$ cat config.mk
export PLATFORM = asap7
export DESIGN_NAME = tmds_channel_decoder
export DESIGN_NICKNAME = d
export VERILOG_FILES = /design/src/rtl/tmds_channel_decoder.sv
export SDC_FILE = /design/constraint.sdc
export NUM_CORES = 1
export LEC_CHECK = 0
export ABC_AREA = 1
export BUFFER_PORTS_ARGS = -buffer_cell BUFx4_ASAP7_75t_R
export CORE_MARGIN = 1.2
export CORE_UTILIZATION = 50
export CORNER = BC
export CTS_BUF_LIST = BUFx16f_ASAP7_75t_R
export CTS_CLUSTER_DIAMETER = 20
export DETAILED_ROUTE_END_ITERATION = 10
export PLACE_DENSITY = 0.69
export SLEW_MARGIN = 20
export SYNTH_ARGS = -nofsm -noshare
export SYNTH_HDL_FRONTEND = slang
export SYNTH_SLANG_ARGS = --single-unit
$ cat constraint.sdc
# times in ps, capacitances in fF
create_clock -name tmds_clk -period 470 [get_ports tmds_clk]
set_clock_uncertainty 10 [all_clocks]
set_input_delay 70.5 -clock tmds_clk [delete_from_list [all_inputs] [get_ports tmds_clk]]
set_output_delay 70.5 -clock tmds_clk [all_outputs]
set_load 2 [all_outputs]
$ cat src/rtl/tmds_channel_decoder.sv
// tmds_channel_decoder: receive side of one DVI TMDS lane.
// Deserialises the bit stream, finds the 10-bit word alignment from repeated
// control tokens, and decodes every aligned word into DE/C0/C1/8-bit data.
// Optional feature macro: TMDS_DEC_STATS_EN adds a saturating lock-loss counter.
//
// state  | meaning
// HUNT   | no alignment; every window is compared against the token table
// VERIFY | candidate phase found; counting consecutive tokens on that phase
// LOCKED | aligned; every word boundary produces a decoded output word
module tmds_channel_decoder #(
  parameter int LOCK_TOKENS = 8,
  parameter int MAX_GAP     = 1023
) (
  input  logic       tmds_clk,
  input  logic       rst_n,
  input  logic       serial_in,
  output logic       locked,
  output logic       pix_valid,
  output logic       de,
  output logic       c0,
  output logic       c1,
  output logic [7:0] d
`ifdef TMDS_DEC_STATS_EN
  ,
  output logic [7:0] lock_loss_cnt
`endif
);

  typedef enum logic [1:0] {HUNT, VERIFY, LOCKED} state_t;

  localparam logic [7:0]  LOCK_TOK_N = 8'(LOCK_TOKENS);
  localparam logic [15:0] GAP_MAX_N  = 16'(MAX_GAP);

  // Only the last nine bits are stored; the incoming bit completes the window.
  logic [8:0]  sr_q;
  logic [9:0]  w;
  logic [3:0]  phase_q, phase_nx;
  logic [7:0]  tok_cnt_q, tok_cnt_nx;
  logic [15:0] gap_q, gap_nx;
  state_t      state_q, state_nx;
  logic        is_tok;
  logic [1:0]  tok_c;
  logic [7:0]  x;
  logic [7:0]  data_dec;
  logic        boundary;
  logic        emit;

  assign w        = {sr_q, serial_in};
  assign boundary = (phase_q == 4'd9);

  // Control token lookup; tok_c is {c1, c0}.
  always_comb begin
    is_tok = 1'b1;
    tok_c  = 2'b00;
    case (w)
      10'b0010101011: tok_c = 2'b00;
      10'b1101010100: tok_c = 2'b01;
      10'b0010101010: tok_c = 2'b10;
      10'b1101010101: tok_c = 2'b11;
      default:        is_tok = 1'b0;
    endcase
  end

  // Data decode; with w[8]=0 our encoder inverts the whole XOR chain, so only bit 0 differs.
  always_comb begin
    x        = w[9] ? ~w[7:0] : w[7:0];
    data_dec = x ^ {x[6:0], 1'b0};
    if (!w[8]) data_dec[0] = ~x[0];
  end

  // Alignment FSM: next state, counters and the word-emit strobe.
  always_comb begin
    state_nx   = state_q;
    phase_nx   = boundary ? 4'd0 : phase_q + 4'd1;
    tok_cnt_nx = tok_cnt_q;
    gap_nx     = gap_q;
    emit       = 1'b0;
    case (state_q)
      HUNT: begin
        gap_nx = '0;
        if (is_tok) begin
          phase_nx   = 4'd0;
          tok_cnt_nx = 8'd1;
          state_nx   = VERIFY;
        end
      end
      VERIFY: begin
        gap_nx = '0;
        if (boundary) begin
          if (is_tok) begin
            tok_cnt_nx = tok_cnt_q + 8'd1;
            if (tok_cnt_q + 8'd1 == LOCK_TOK_N) state_nx = LOCKED;
          end else begin
            tok_cnt_nx = '0;
            state_nx   = HUNT;
          end
        end
      end
      LOCKED: begin
        if (boundary) begin
          emit = 1'b1;
          if (is_tok) begin
            gap_nx = '0;
          end else if (gap_q + 16'd1 == GAP_MAX_N) begin
            gap_nx   = '0;
            state_nx = HUNT;
          end else begin
            gap_nx = gap_q + 16'd1;
          end
        end
      end
      default: state_nx = HUNT;
    endcase
  end

  // State, shift register and counters.
  always_ff @(posedge tmds_clk or negedge rst_n) begin
    if (!rst_n) begin
      state_q   <= HUNT;
      sr_q      <= '0;
      phase_q   <= '0;
      tok_cnt_q <= '0;
      gap_q     <= '0;
    end else begin
      state_q   <= state_nx;
      sr_q      <= w[8:0];
      phase_q   <= phase_nx;
      tok_cnt_q <= tok_cnt_nx;
      gap_q     <= gap_nx;
    end
  end

  // Registered outputs; decoded fields hold between strobes.
  always_ff @(posedge tmds_clk or negedge rst_n) begin
    if (!rst_n) begin
      locked    <= 1'b0;
      pix_valid <= 1'b0;
      de        <= 1'b0;
      c0        <= 1'b0;
      c1        <= 1'b0;
      d         <= '0;
    end else begin
      locked    <= (state_nx == LOCKED);
      pix_valid <= emit;
      if (emit) begin
        if (is_tok) begin
          de       <= 1'b0;
          {c1, c0} <= tok_c;
        end else begin
          de <= 1'b1;
          d  <= data_dec;
        end
      end
    end
  end

`ifdef TMDS_DEC_STATS_EN
  // Count lock losses, saturating at 255.
  always_ff @(posedge tmds_clk or negedge rst_n) begin
    if (!rst_n) begin
      lock_loss_cnt <= '0;
    end else if (state_q == LOCKED && state_nx == HUNT && lock_loss_cnt != 8'hFF) begin
      lock_loss_cnt <= lock_loss_cnt + 8'd1;
    end
  end
`endif

endmodule

* Yosys cells after proc, flatten, opt, wreduce, memory -nomap -nowiden *
Cells that the tools add are included.

cells by class
  add/subtract/negate cells = 3
  eq/ne operators = 13
  multiplexer cells = 26
  bitwise gates (word level) = 4
  reduce and logical (&&, ||, !) cells = 9

operators with widths
  operator                 count
  $mux W16                 3
  $mux W8                  4
  $pmux W16 S2             1
  $eq A10 B10 Y1 const B   2
  $eq A10 B8 Y1 const B    2
  $add A16 B1 Y16 const B  1
  $eq A16 B10 Y1 const B   1
  $pmux W8 S2              1
  $mux W2                  7
  $mux W4                  3
  $pmux W2 S3              2
  $add A8 B1 Y8 const B    1
  $eq A8 B4 Y1 const B     1
  $not A8 Y8               1
  $xor A8 B8 Y8            1
  $ne A2 B2 Y1 const B     3
  $reduce_and A2 Y1        3
  $mux W1                  5
  $add A4 B1 Y4 const B    1
  $eq A2 B2 Y1 const B     2
  $eq A4 B4 Y1 const B     1
  $reduce_bool A2 Y1       2
  $reduce_or A4 Y1         1
  $reduce_and A3 Y1        1
  other kinds (4)          5

storage, ports and cells
  bits in registers = 52
  input bits = 3
  logic and storage cells = 66

* Longest topological paths before layout *
Gate-level depths: netlist of run 1.

  depth in word-level cells = 7
  mapped depth = 11
  depth with buffers taken out = 10

* Worst setup path before layout of run 1 *
No wires, ideal clock.

  path kind = reg-to-reg
  start point = register gap_q[0]
  end point = register gap_q[3]
  arrival time = 206.4 ps
  data required time = 444.5 ps
  setup slack = 238.1 ps
  stages on the path, launching flop included = 12
  cells stage by stage = DFFASRHQNx1 BUFx6f NOR2x2 NAND2x2 NOR2x2 NAND2x2 INVx2 OAI22x1 NOR2x2 NAND2x2 OAI21x1 OAI21x1

on the way
  word-level cells in the longest chain between the ends = 6

ends and longest elaborated chain
  element                 line      RTL
  from (decl)             39        logic [15:0] gap_q, gap_nx;
  from (signal assigned)  129       gap_q <= gap_nx;
  $add A16 B1 Y16 (*)     104, 108
  $eq A16 B10 Y1          104       end else if (gap_q + 16'd1 == GAP_MAX_N) begin
  $mux W16 (*)            104
  $mux W16 (*)            102       if (is_tok) begin
  $mux W16 (*)            100       if (boundary) begin
  $pmux W16 S2 (*)        78        case (state_q)

Mark *: on every way between the ends. The rest lies on a longest branch, timed or not. The select of a mux whose other input is x is not followed.
A chain may end at the register's enable or synchronous reset.

* Worst setup path in the final report of run 1 *
  start point = register phase_q[0]
  end point = register gap_q[15]

on the way
  word-level cells in the longest chain between the ends = 3

ends and longest elaborated chain
  element                      line  RTL
  from (decl)                  37    logic [3:0] phase_q, phase_nx;
  from (signal assigned)       127   phase_q <= phase_nx;
  $eq A4 B4 Y1                 49    assign boundary = (phase_q == 4'd9);
  $ne A2 B2 Y1 (no line)       -
  $reduce_and A2 Y1 (no line)  -

No other way between the ends.

==> results.json, run 1 <==
{
  "syn_area_um2": 45.8,
  "path_common_cell": "INVx1",
  "clock_sinks": 51,
  "grt_max_degree": 52,
  "grt_pass1_wl_mm": 1.25,
  "htreeDepth": 2,
  "gp_congestion": 0.562,
  "drc": 0,
  "cts.repair.resized": 0,
  "hold_class": "reg2reg",
  "instances_no_fill": 470,
  "num_vias": 2852,
  "drt_iter0_markers": 59,
  "max_freq_mhz": 3530,
  "syn-instance-count": 334,
  "dp_hpwl_um": 534,
  "clk_pin_slew_ps": 10,
  "seqPwrFrac_pct": 36.0,
  "cts_buffer_depth": 2,
  "routed_via_density": 6.07,
  "areaGrowthSynthToFinish_pct": 15.9,
  "cts_setup_buffers": 0,
  "drv_slew": 0,
  "p_per_area_nw_per_um2": 6520,
  "rsz0062_at_grt": "no",
  "yosys_warnings": 1,
  "combPwrFrac_pct": 15.7,
  "grt_pass1_vias": 2740,
  "swShare_pct": 31.5,
  "p_int_uw": 237,
  "fin_nets": 404,
  "clockPowerShare_pct": 48.3,
  "peakVddDrop_uv": 2700,
  "maxCapViolCount": 0,
  "cp_slowest_cell": "INVx1",
  "rows": 34,
  "slew_headroom_pct": 68.5,
  "fin_crit_sh_pct": 60.3,
  "outcome": "finished, final reports clean",
  "finalCriticalPeriod_ps": 284,
  "hold_buffers": 0,
  "arrival_ps": 291,
  "p_switching_uw": 109,
  "setup_viol": 0,
  "die_h_um": 12.0,
  "avgSynthCellArea_um2": 0.137,
  "grt-ovfl-total": 0,
  "crit_type": "reg2reg",
  "grt_use_total_pct": 6.38,
  "dp.cells": 462,
  "worst_pin_slew_ps": 101,
  "io_buffers": 15,
  "die_x_um": 12.0,
  "cts_buffers": 5,
  "synth-async-reset-ratio_pct": 100,
  "ys_ff_latch": 51,
  "seq_area_frac_synth_pct": 42.2,
  "coreArea_um2": 87.2,
  "firstDrtPassIters": 3,
  "fin_tns_setup_ps": 0,
  "routed_wl_um": 712,
  "end_kind": "flip-flop",
  "synthFlopType": "DFFASRHQNx1",
  "initial_core_util_pct": 52.5,
  "hold_slack_ps": 28.4,
  "cts_tree": "done",
  "critPathMaxStageDelay_ps": 62,
  "io_pins": 16,
  "cts_root_buffer": "BUFx16f",
  "routedWlPerCell_um": 1.51,
  "clk_latency_ps": 33,
  "crit_chain": "INVx1 > AND4x1 > AO21x1 > INVx1 > OA21x2 > AOI21x1",
  "dieArea_um2": 143,
  "place_area_um2": 51.1,
  "yosysUniqueCellTypes": 33,
  "path_max_fanout": 13,
  "startpoint_type": "flip-flop",
  "hold_violations": 0,
  "ant_nets": 0,
  "p_leak_uw": 0.0265,
  "diodes": 0,
  "stdcell_area_um2": 53.1,
  "worstPathRequired_ps": 477,
  "drive_gt1_share_pct": 17.4
}
## synth_stat cells, types with 2 or more instances
cell type	n	share of area [%]
AO32x1	2	0.51
AND4x1	6	1.3
NAND2x1	44	8.4
NOR2x1	39	7.4
OAI21x1	20	5.1
AND5x1	2	0.51
OR2x2	3	0.57
NOR2x2	4	1.3
OR5x1	2	0.51
AND2x2	7	1.3
INVx2	4	0.51
NOR3x1	3	1.0
NAND2x2	6	1.9
DFFASRHQNx1	51	42
XOR2x2	12	4.2
AND3x1	9	1.7
INVx1	59	5.6
OAI22x1	2	0.64
INVx3	2	0.32
NAND3x2	2	1.3
NAND3x1	6	2.1
AO21x1	22	4.2
AOI21x1	11	2.8
BUFx2	3	0.48
XNOR2x2	5	1.7
## through the flow
stage / power, µW / worst slack (ps) / utilization, %
after global placement: 179 / 194 / 58.6
after global routing: 356 / 176 / 60.9
after CTS: 347 / 187 / 60.9
after detailed placement: 180 / 188 / 58.6
final: 346 / 186 / 60.9
after floorplan: 172 / 238 / -
## layer usage
metal  vias to the layer above  global-route usage (%)  wire length (µm)
M1                        1126                       -                 -
M2                        1603                    14.8               285
M3                         104                    13.2               368
M4                          19                    1.52                43
M5                           0                    1.40                15
M6                           0                       0                 0
M7                           -                       0                 0
## layout by cell type, fill, tap and decap left out, types with 11 or more instances in the layout
| cell type | n |
|---|---|
| AO21x1 | 22 |
| TIEHIx1 | 51 |
| XOR2x2 | 12 |
| AOI21x1 | 11 |
| DFFASRHQNx1 | 51 |
| BUFx4 | 15 |
| INVx1 | 59 |
| NOR2x1 | 39 |
| OAI21x1 | 20 |
| NAND2x1 | 44 |
## area by class of cell
class / instances / area (µm²)
fill: 471 / 34.1
multi-input combinational: 212 / 23.1
sequential: 51 / 19.3
inverter: 65 / 2.96
tie: 51 / 2.23
tap: 68 / 1.98
clock buffer: 5 / 1.60
timing repair buffer: 15 / 1.53
clock inverter: 3 / 0.437
## path summary, 6_finish.rpt
kind | start | endpoint | slack (ps) | depth (start not counted)
worst max register to register | phase_q[0] | gap_q[15] | 186 | 6
worst min-delay path | d[2] | d[2] | 28 | 1
max in group asynchronous | rst_n | d[4] | 383 | 1
min in group asynchronous | rst_n | gap_q[6] | 43 | 1
worst min register to register | d[2] | d[2] | 28 | 1
worst max-delay path | phase_q[0] | gap_q[15] | 186 | 6
## state kept, by name, indices dropped and copies added, names as in the netlist
register   cells
c0             1
c1             1
d              8
de             1
gap_q         16
locked         1
phase_q        4
pix_valid      1
sr_q           9
state_q        1
tok_cnt_q      8
## critical path: cells and delay by family, from the launching register on
family | cells | cell delay, ps
AO/OA/AOI/OAI | 3 | 97
buffers and inverters | 2 | 72
flip-flops | 1 | 51
AND/OR/NAND/NOR | 1 | 36
## power by group through the flow
stage | registers (µW) | logic [µW] | clock network [µW]
6_report | 125 | 54.5 | 167
5_1_grt | 125 | 57.3 | 173
4_1_cts | 125 | 54.0 | 168
3_5_place_dp | 127 | 53.6 | 0
3_3_place_gp | 126 | 52.5 | 0
2_1_floorplan | 126 | 46.2 | 0
## cells by family after synthesis
kind of cell,synth area share (%)
other,0.0954
AOI/OAI and AO/OA,14.1
buffers and inverters,7.44
xor gates and xnor gates,5.95
and+or+nand+nor,30.3
DFF,42.2
Power figures use the tool's default switching activity.
==> inputs of run 2 (changes only) <==
--- a/config.mk
+++ b/config.mk
@@ -13,7 +13,7 @@
 export CTS_BUF_LIST = BUFx16f_ASAP7_75t_R
 export CTS_CLUSTER_DIAMETER = 20
 export DETAILED_ROUTE_END_ITERATION = 10
-export PLACE_DENSITY = 0.69
+export PLACE_DENSITY = 0.72
 export SLEW_MARGIN = 20
 export SYNTH_ARGS = -nofsm -noshare
 export SYNTH_HDL_FRONTEND = slang
==> constraint.sdc (replaced) <==
# times in ps, capacitances in fF
create_clock -name tmds_clk -period 240 [get_ports tmds_clk]
set_clock_uncertainty 10 [all_clocks]
set_input_delay 36 -clock tmds_clk [delete_from_list [all_inputs] [get_ports tmds_clk]]
set_output_delay 36 -clock tmds_clk [all_outputs]
set_load 2 [all_outputs]
==> run 2 against run 1 <==
Against the previous run:
- first-iteration DRC count is 8.5% lower
- sequential share of layout area is 1.2 points lower
- final area is 3.5% higher
- combinational power is 100% higher
- core utilization is 2.2 points higher
- routed wire length is 5.9% higher
- final cell count is 4.9% higher
- global-route usage is 0.20 points higher
- critical path type unchanged
- largest cell class unchanged
==> results.json, run 2 (synthesis gave the netlist of run 1 again) <==
{
  "outcome": "finished, final reports clean",
  "slew_headroom_pct": 65.8,
  "fill_cells": 458,
  "hold_violations": 0,
  "maxCapViolCount": 0,
  "finalCriticalPeriod_ps": 235,
  "peakVddDrop_uv": 5140,
  "stdcell_area_um2": 55.0,
  "num_vias": 2963,
  "pre_cts_slack_ps": -2.14,
  "grt_max_degree": 52,
  "largest_register": "gap_q",
  "clk_latency_ps": 33,
  "cts_buffers": 5,
  "r2r_cells": 9,
  "rrSetupSlack_ps": 5,
  "end_kind": "flip-flop",
  "grt-ovfl-total": 0,
  "combPwrFrac_pct": 16.5,
  "final_cell_mix": "59 x INVx1, 51 x DFFASRHQNx1, 51 x TIEHIx1",
  "grt_use_total_pct": 6.58,
  "io_buffers": 15,
  "hold_slack_ps": 9.17,
  "worstPathRequired_ps": 248,
  "arrival_ps": 243,
  "io_pins": 16,
  "fin_crit_sh_pct": 97.9,
  "clock_sinks": 51,
  "rows": 34,
  "largestRegisters": "gap_q x16, sr_q x9",
  "r2r-start": "gap_q[3]",
  "fin_nets": 428,
  "drt_iter0_markers": 54,
  "r2r_end": "gap_q[8]",
  "final_common_cell": "INVx1",
  "routedWlPerCell_um": 1.53,
  "firstDrtPassIters": 2,
  "routed_via_density": 6.01,
  "largest_reg_flops": 16,
  "areaGrowthSynthToFinish_pct": 20.0,
  "die_h_um": 12.0,
  "drc": 0,
  "fin_tns_setup_ps": 0,
  "routed_wl_um": 754,
  "startpoint_type": "flip-flop",
  "setup_viol": 0,
  "cts_tree": "done",
  "setup_ws_ps": 5.13,
  "coreArea_um2": 87.2,
  "p_switching_uw": 203,
  "swShare_pct": 30.4,
  "worst_pin_slew_ps": 110,
  "htreeDepth": 2,
  "cts.repair.resized": 0,
  "drv_slew": 0,
  "grt_pass1_vias": 2793,
  "cts_root_buffer": "BUFx16f",
  "crit_type": "reg2reg",
  "path_max_fanout": 9,
  "place_area_um2": 52.1,
  "seqPwrFrac_pct": 36.6,
  "grt_pass1_wl_mm": 1.29,
  "initial_core_util_pct": 52.5,
  "ant_nets": 0,
  "dp_hpwl_um": 559,
  "clk_pin_slew_ps": 9,
  "hold_class": "in2async",
  "diodes": 0,
  "drive_gt1_share_pct": 21.9,
  "p_per_area_nw_per_um2": 12100,
  "max_freq_mhz": 4260,
  "die_x_um": 12.0,
  "clockPowerShare_pct": 46.8,
  "gp_congestion": 0.529,
  "postLayoutCoreUtil_pct": 63.1,
  "dieArea_um2": 143,
  "cts_buffer_depth": 2,
  "p_leak_uw": 0.0295,
  "p_int_uw": 465,
  "rsz0062_at_grt": "yes"
}
-- run 2: power by group through the flow --
stage          Combinational [µW]  Sequential, µW  Clock [µW]
3_3_place_gp                  105             248           0
6_report                      111             245         313
4_1_cts                       106             245         315
3_5_place_dp                  106             249           0
2_1_floorplan                90.4             246           0
5_1_grt                       117             246         324
-- run 2: critical path, cell delays in order, from the launching register on --
cell         delay, ps
DFFASRHQNx1         50
NOR2x2              21
NAND2x2             22
NOR3x2              18
NAND3x2             17
XOR2x2              27
NAND2x2             14
OAI21x1              9
BUFx6f              17
OAI21x1             11
-- run 2: layout make-up --
cell class                 count  area, µm²  area share [%]
multi-input combinational    212       23.1            41.9
sequential                    51       19.3            35.1
timing repair buffer          39       3.73            6.79
inverter                      65       2.96            5.38
tie                           51       2.23            4.06
tap                           68       1.98            3.60
clock buffer                   5       1.60            2.92
clock inverter                 2      0.117           0.212
-- run 2: how the worst max path moves through the flow --
stage                   from        end  slack, ps  cells past startpoint
CTS                 gap_q[3]   gap_q[8]          4                     11
floorplan           gap_q[0]   gap_q[3]          8                     11
global placement    gap_q[3]   gap_q[3]          4                     10
global route        gap_q[3]  gap_q[15]         -2                     11
detailed placement  gap_q[3]   gap_q[8]         -2                     10
finish              gap_q[3]   gap_q[8]          5                      9
-- run 2: per-stage QoR --
stage	total power (µW)	instances
after floorplan	337	384
after global placement	353	474
after detailed placement	354	474
after CTS	667	483
after global routing	687	493
final	668	493
-- run 2: repair_timing --
item / CTS / global route
setup buffers: 1 / 10
endpoints found under the hold margin: 1 / 0
pin swaps: 1 / 3
hold buffers: 1 / 0
endpoints found under the setup margin: 9 / 15
-- run 2: per-layer routing --
metal | wire length (µm) | up-vias | track usage [%]
M1 | - | 1173 | -
M2 | 287 | 1654 | 15.0
M3 | 399 | 115 | 13.9
M4 | 53 | 21 | 1.52
M5 | 13 | 0 | 1.43
M6 | 0 | 0 | 0
M7 | 0 | - | 0
==> inputs of run 3 (changes only) <==
==> constraint.sdc (replaced) <==
# times in ps, capacitances in fF
create_clock -name tmds_clk -period 200 [get_ports tmds_clk]
set_clock_uncertainty 10 [all_clocks]
set_input_delay 30 -clock tmds_clk [delete_from_list [all_inputs] [get_ports tmds_clk]]
set_output_delay 30 -clock tmds_clk [all_outputs]
set_load 2 [all_outputs]
==> run 3 against run 2 <==
Against the previous run:
- the run now ends with setup timing unresolved
- non-clock buffer count rose by 58
- sequential power rose by 16%
- final cell count is 12% higher
- power up 27%
- via count up 8.4%
- global-route usage grew 0.83 points
- maximum frequency increased by 1.3%
- clock power rose by 25%
- setup slack worse by 37 ps
- largest cell class unchanged
==> results.json, run 3 (synthesis gave the netlist of run 1 again) <==
{
  "clock_sinks": 51,
  "postLayoutCoreUtil_pct": 70.2,
  "peakVddDrop_uv": 6420,
  "routed_via_density": 5.82,
  "finalCriticalPeriod_ps": 232,
  "largest_register": "gap_q",
  "slew_headroom_pct": 68.4,
  "firstDrtPassIters": 4,
  "coreArea_um2": 87.2,
  "io_pins": 16,
  "routedWlPerCell_um": 1.51,
  "largest_reg_flops": 16,
  "gp_congestion": 0.543,
  "cts_buffer_depth": 2,
  "p_per_area_nw_per_um2": 13900,
  "max_freq_mhz": 4310,
  "clk_latency_ps": 33,
  "final_cell_mix": "72 x BUFx3, 55 x INVx1, 51 x DFFASRHQNx1, 51 x TIEHIx1, 39 x NAND2x1",
  "num_vias": 3211,
  "drv_slew": 0,
  "dp_hpwl_um": 648,
  "rows": 34,
  "io_buffers": 15,
  "initial_core_util_pct": 52.5,
  "cts_tree": "done",
  "end_kind": "flip-flop",
  "worst_pin_slew_ps": 101,
  "hold_class": "in2async",
  "diodes": 0,
  "fin_nets": 486,
  "stdcell_area_um2": 61.3,
  "cts_buffers": 5,
  "wl_m2_um": 313,
  "grt_pass1_wl_mm": 1.45,
  "setup_viol": 21,
  "grt_max_degree": 52,
  "htreeDepth": 2,
  "grt_pass1_vias": 3244,
  "drive_gt1_share_pct": 34.7,
  "final_common_cell": "BUFx3",
  "fin_crit_sh_pct": 116,
  "largestRegisters": "gap_q x16, sr_q x9",
  "startpoint_type": "flip-flop",
  "instances_no_fill": 552,
  "rsz0062_at_grt": "yes",
  "violations": "setup timing",
  "setup_ws_ps": -31.8,
  "dieArea_um2": 143,
  "clk_pin_slew_ps": 11,
  "drc": 0,
  "worstPathRequired_ps": 208,
  "hold_violations": 0,
  "drt_iter0_markers": 83,
  "outcome": "finished, violations left",
  "p_leak_uw": 0.0375,
  "dp.cells": 536,
  "grt-ovfl-total": 0,
  "ant_nets": 0,
  "place_area_um2": 58.0,
  "path_max_fanout": 5,
  "routed_wl_um": 833,
  "die_h_um": 12.0,
  "areaGrowthSynthToFinish_pct": 33.7,
  "grt_use_total_pct": 7.41,
  "crit_type": "reg2reg",
  "dr.max_layer_used": "M5",
  "die_x_um": 12.0,
  "dr_wl_m4_um": 46,
  "cts_root_buffer": "BUFx16f",
  "arrival_ps": 240,
  "maxCapViolCount": 0,
  "dr_wl_m3_um": 462
}
==> run 3: changes by cell type in the layout (fill, tap and decap cells not counted) <==
cell / change
NAND2x2: +5
BUFx6f: +7
AO21x1: -1
INVx4: +2
BUFx3: +51
NOR2x1: -5
INVx1: -4
AND4x2: +1
AND4x1: -1
NOR2x2: +5
AO21x2: +1
INVx2: +3
NAND2x1: -5
==> run 3: worst paths after layout <==
kind | start | to | slack (ps) | depth (start not counted)
max | gap_q[0] | gap_q[7] | -32 | 11
min | rst_n | gap_q[1] | 4 | 1
max reg2reg | gap_q[0] | gap_q[7] | -32 | 11
min reg2reg | d[7] | d[7] | 28 | 1
max in group asynchronous | rst_n | state_q[0] | 150 | 1
min in group tmds_clk | serial_in | sr_q[0] | 5 | 2
==> run 3: where the power goes <==
| group | switching (µW) | total [µW] | internal, µW |
|---|---|---|---|
| sequential | 14.8 | 285 | 270 |
| clock | 156 | 391 | 236 |
| combinational | 93.1 | 175 | 81.8 |
| total | 264 | 852 | 588 |
==> run 3: routing by layer <==
layer | GRT usage [%] | vias up
M1 | - | 1290
M2 | 15.9 | 1795
M6 | 0 | 0
M7 | 0 | -
M3 | 16.7 | 107
M4 | 1.74 | 19
M5 | 1.26 | 0
==> run 3: metrics by stage <==
| stage | power [µW] | setup TNS (ps) | setup slack (ps) | hold WS (ps) |
|---|---|---|---|---|
| 4_1_cts | 852 | -410 | -28.4 | 4.59 |
| 2_1_floorplan | 406 | -487 | -31.5 | 3.10 |
| 6_report | 852 | -453 | -31.8 | 3.93 |
| 3_3_place_gp | 455 | -331 | -23.7 | 28.1 |
| 3_5_place_dp | 458 | -398 | -28.1 | 28.2 |
| 5_1_grt | 877 | -656 | -41.7 | 3.53 |
==> run 3: final cells by class <==
type | instances | area, µm²
Sequential cell | 51 | 19.3
Tie cell | 51 | 2.23
Fill cell | 455 | 26.0
Clock inverter | 3 | 0.233
Clock buffer | 5 | 1.60
Multi-Input combinational cell | 212 | 23.7
Inverter | 65 | 3.02
Timing Repair Buffer | 97 | 9.21
Tap cell | 68 | 1.98
==> run 3: timing repair <==
action / 4_1_cts / 5_1_grt
cloned: 1 / 1
endpoints found under the hold margin: 1 / 0
gates resized for setup: 10 / 11
hold buffers: 1 / 0
setup buffers: 4 / 2
setup endpoints to repair: 28 / 33
pin swaps: 12 / 18
==> run 3: critical path: stages (launching register included) <==
cell and delay, ps:
DFFASRHQNx1 50, NOR2x2 19, NAND2x2 15, NOR2x2 16
BUFx6f 16, AOI21x1 9, OAI22x1 15, NOR2x2 11
NAND2x2 12, OAI21x1 12, BUFx3 20, OAI21x1 9
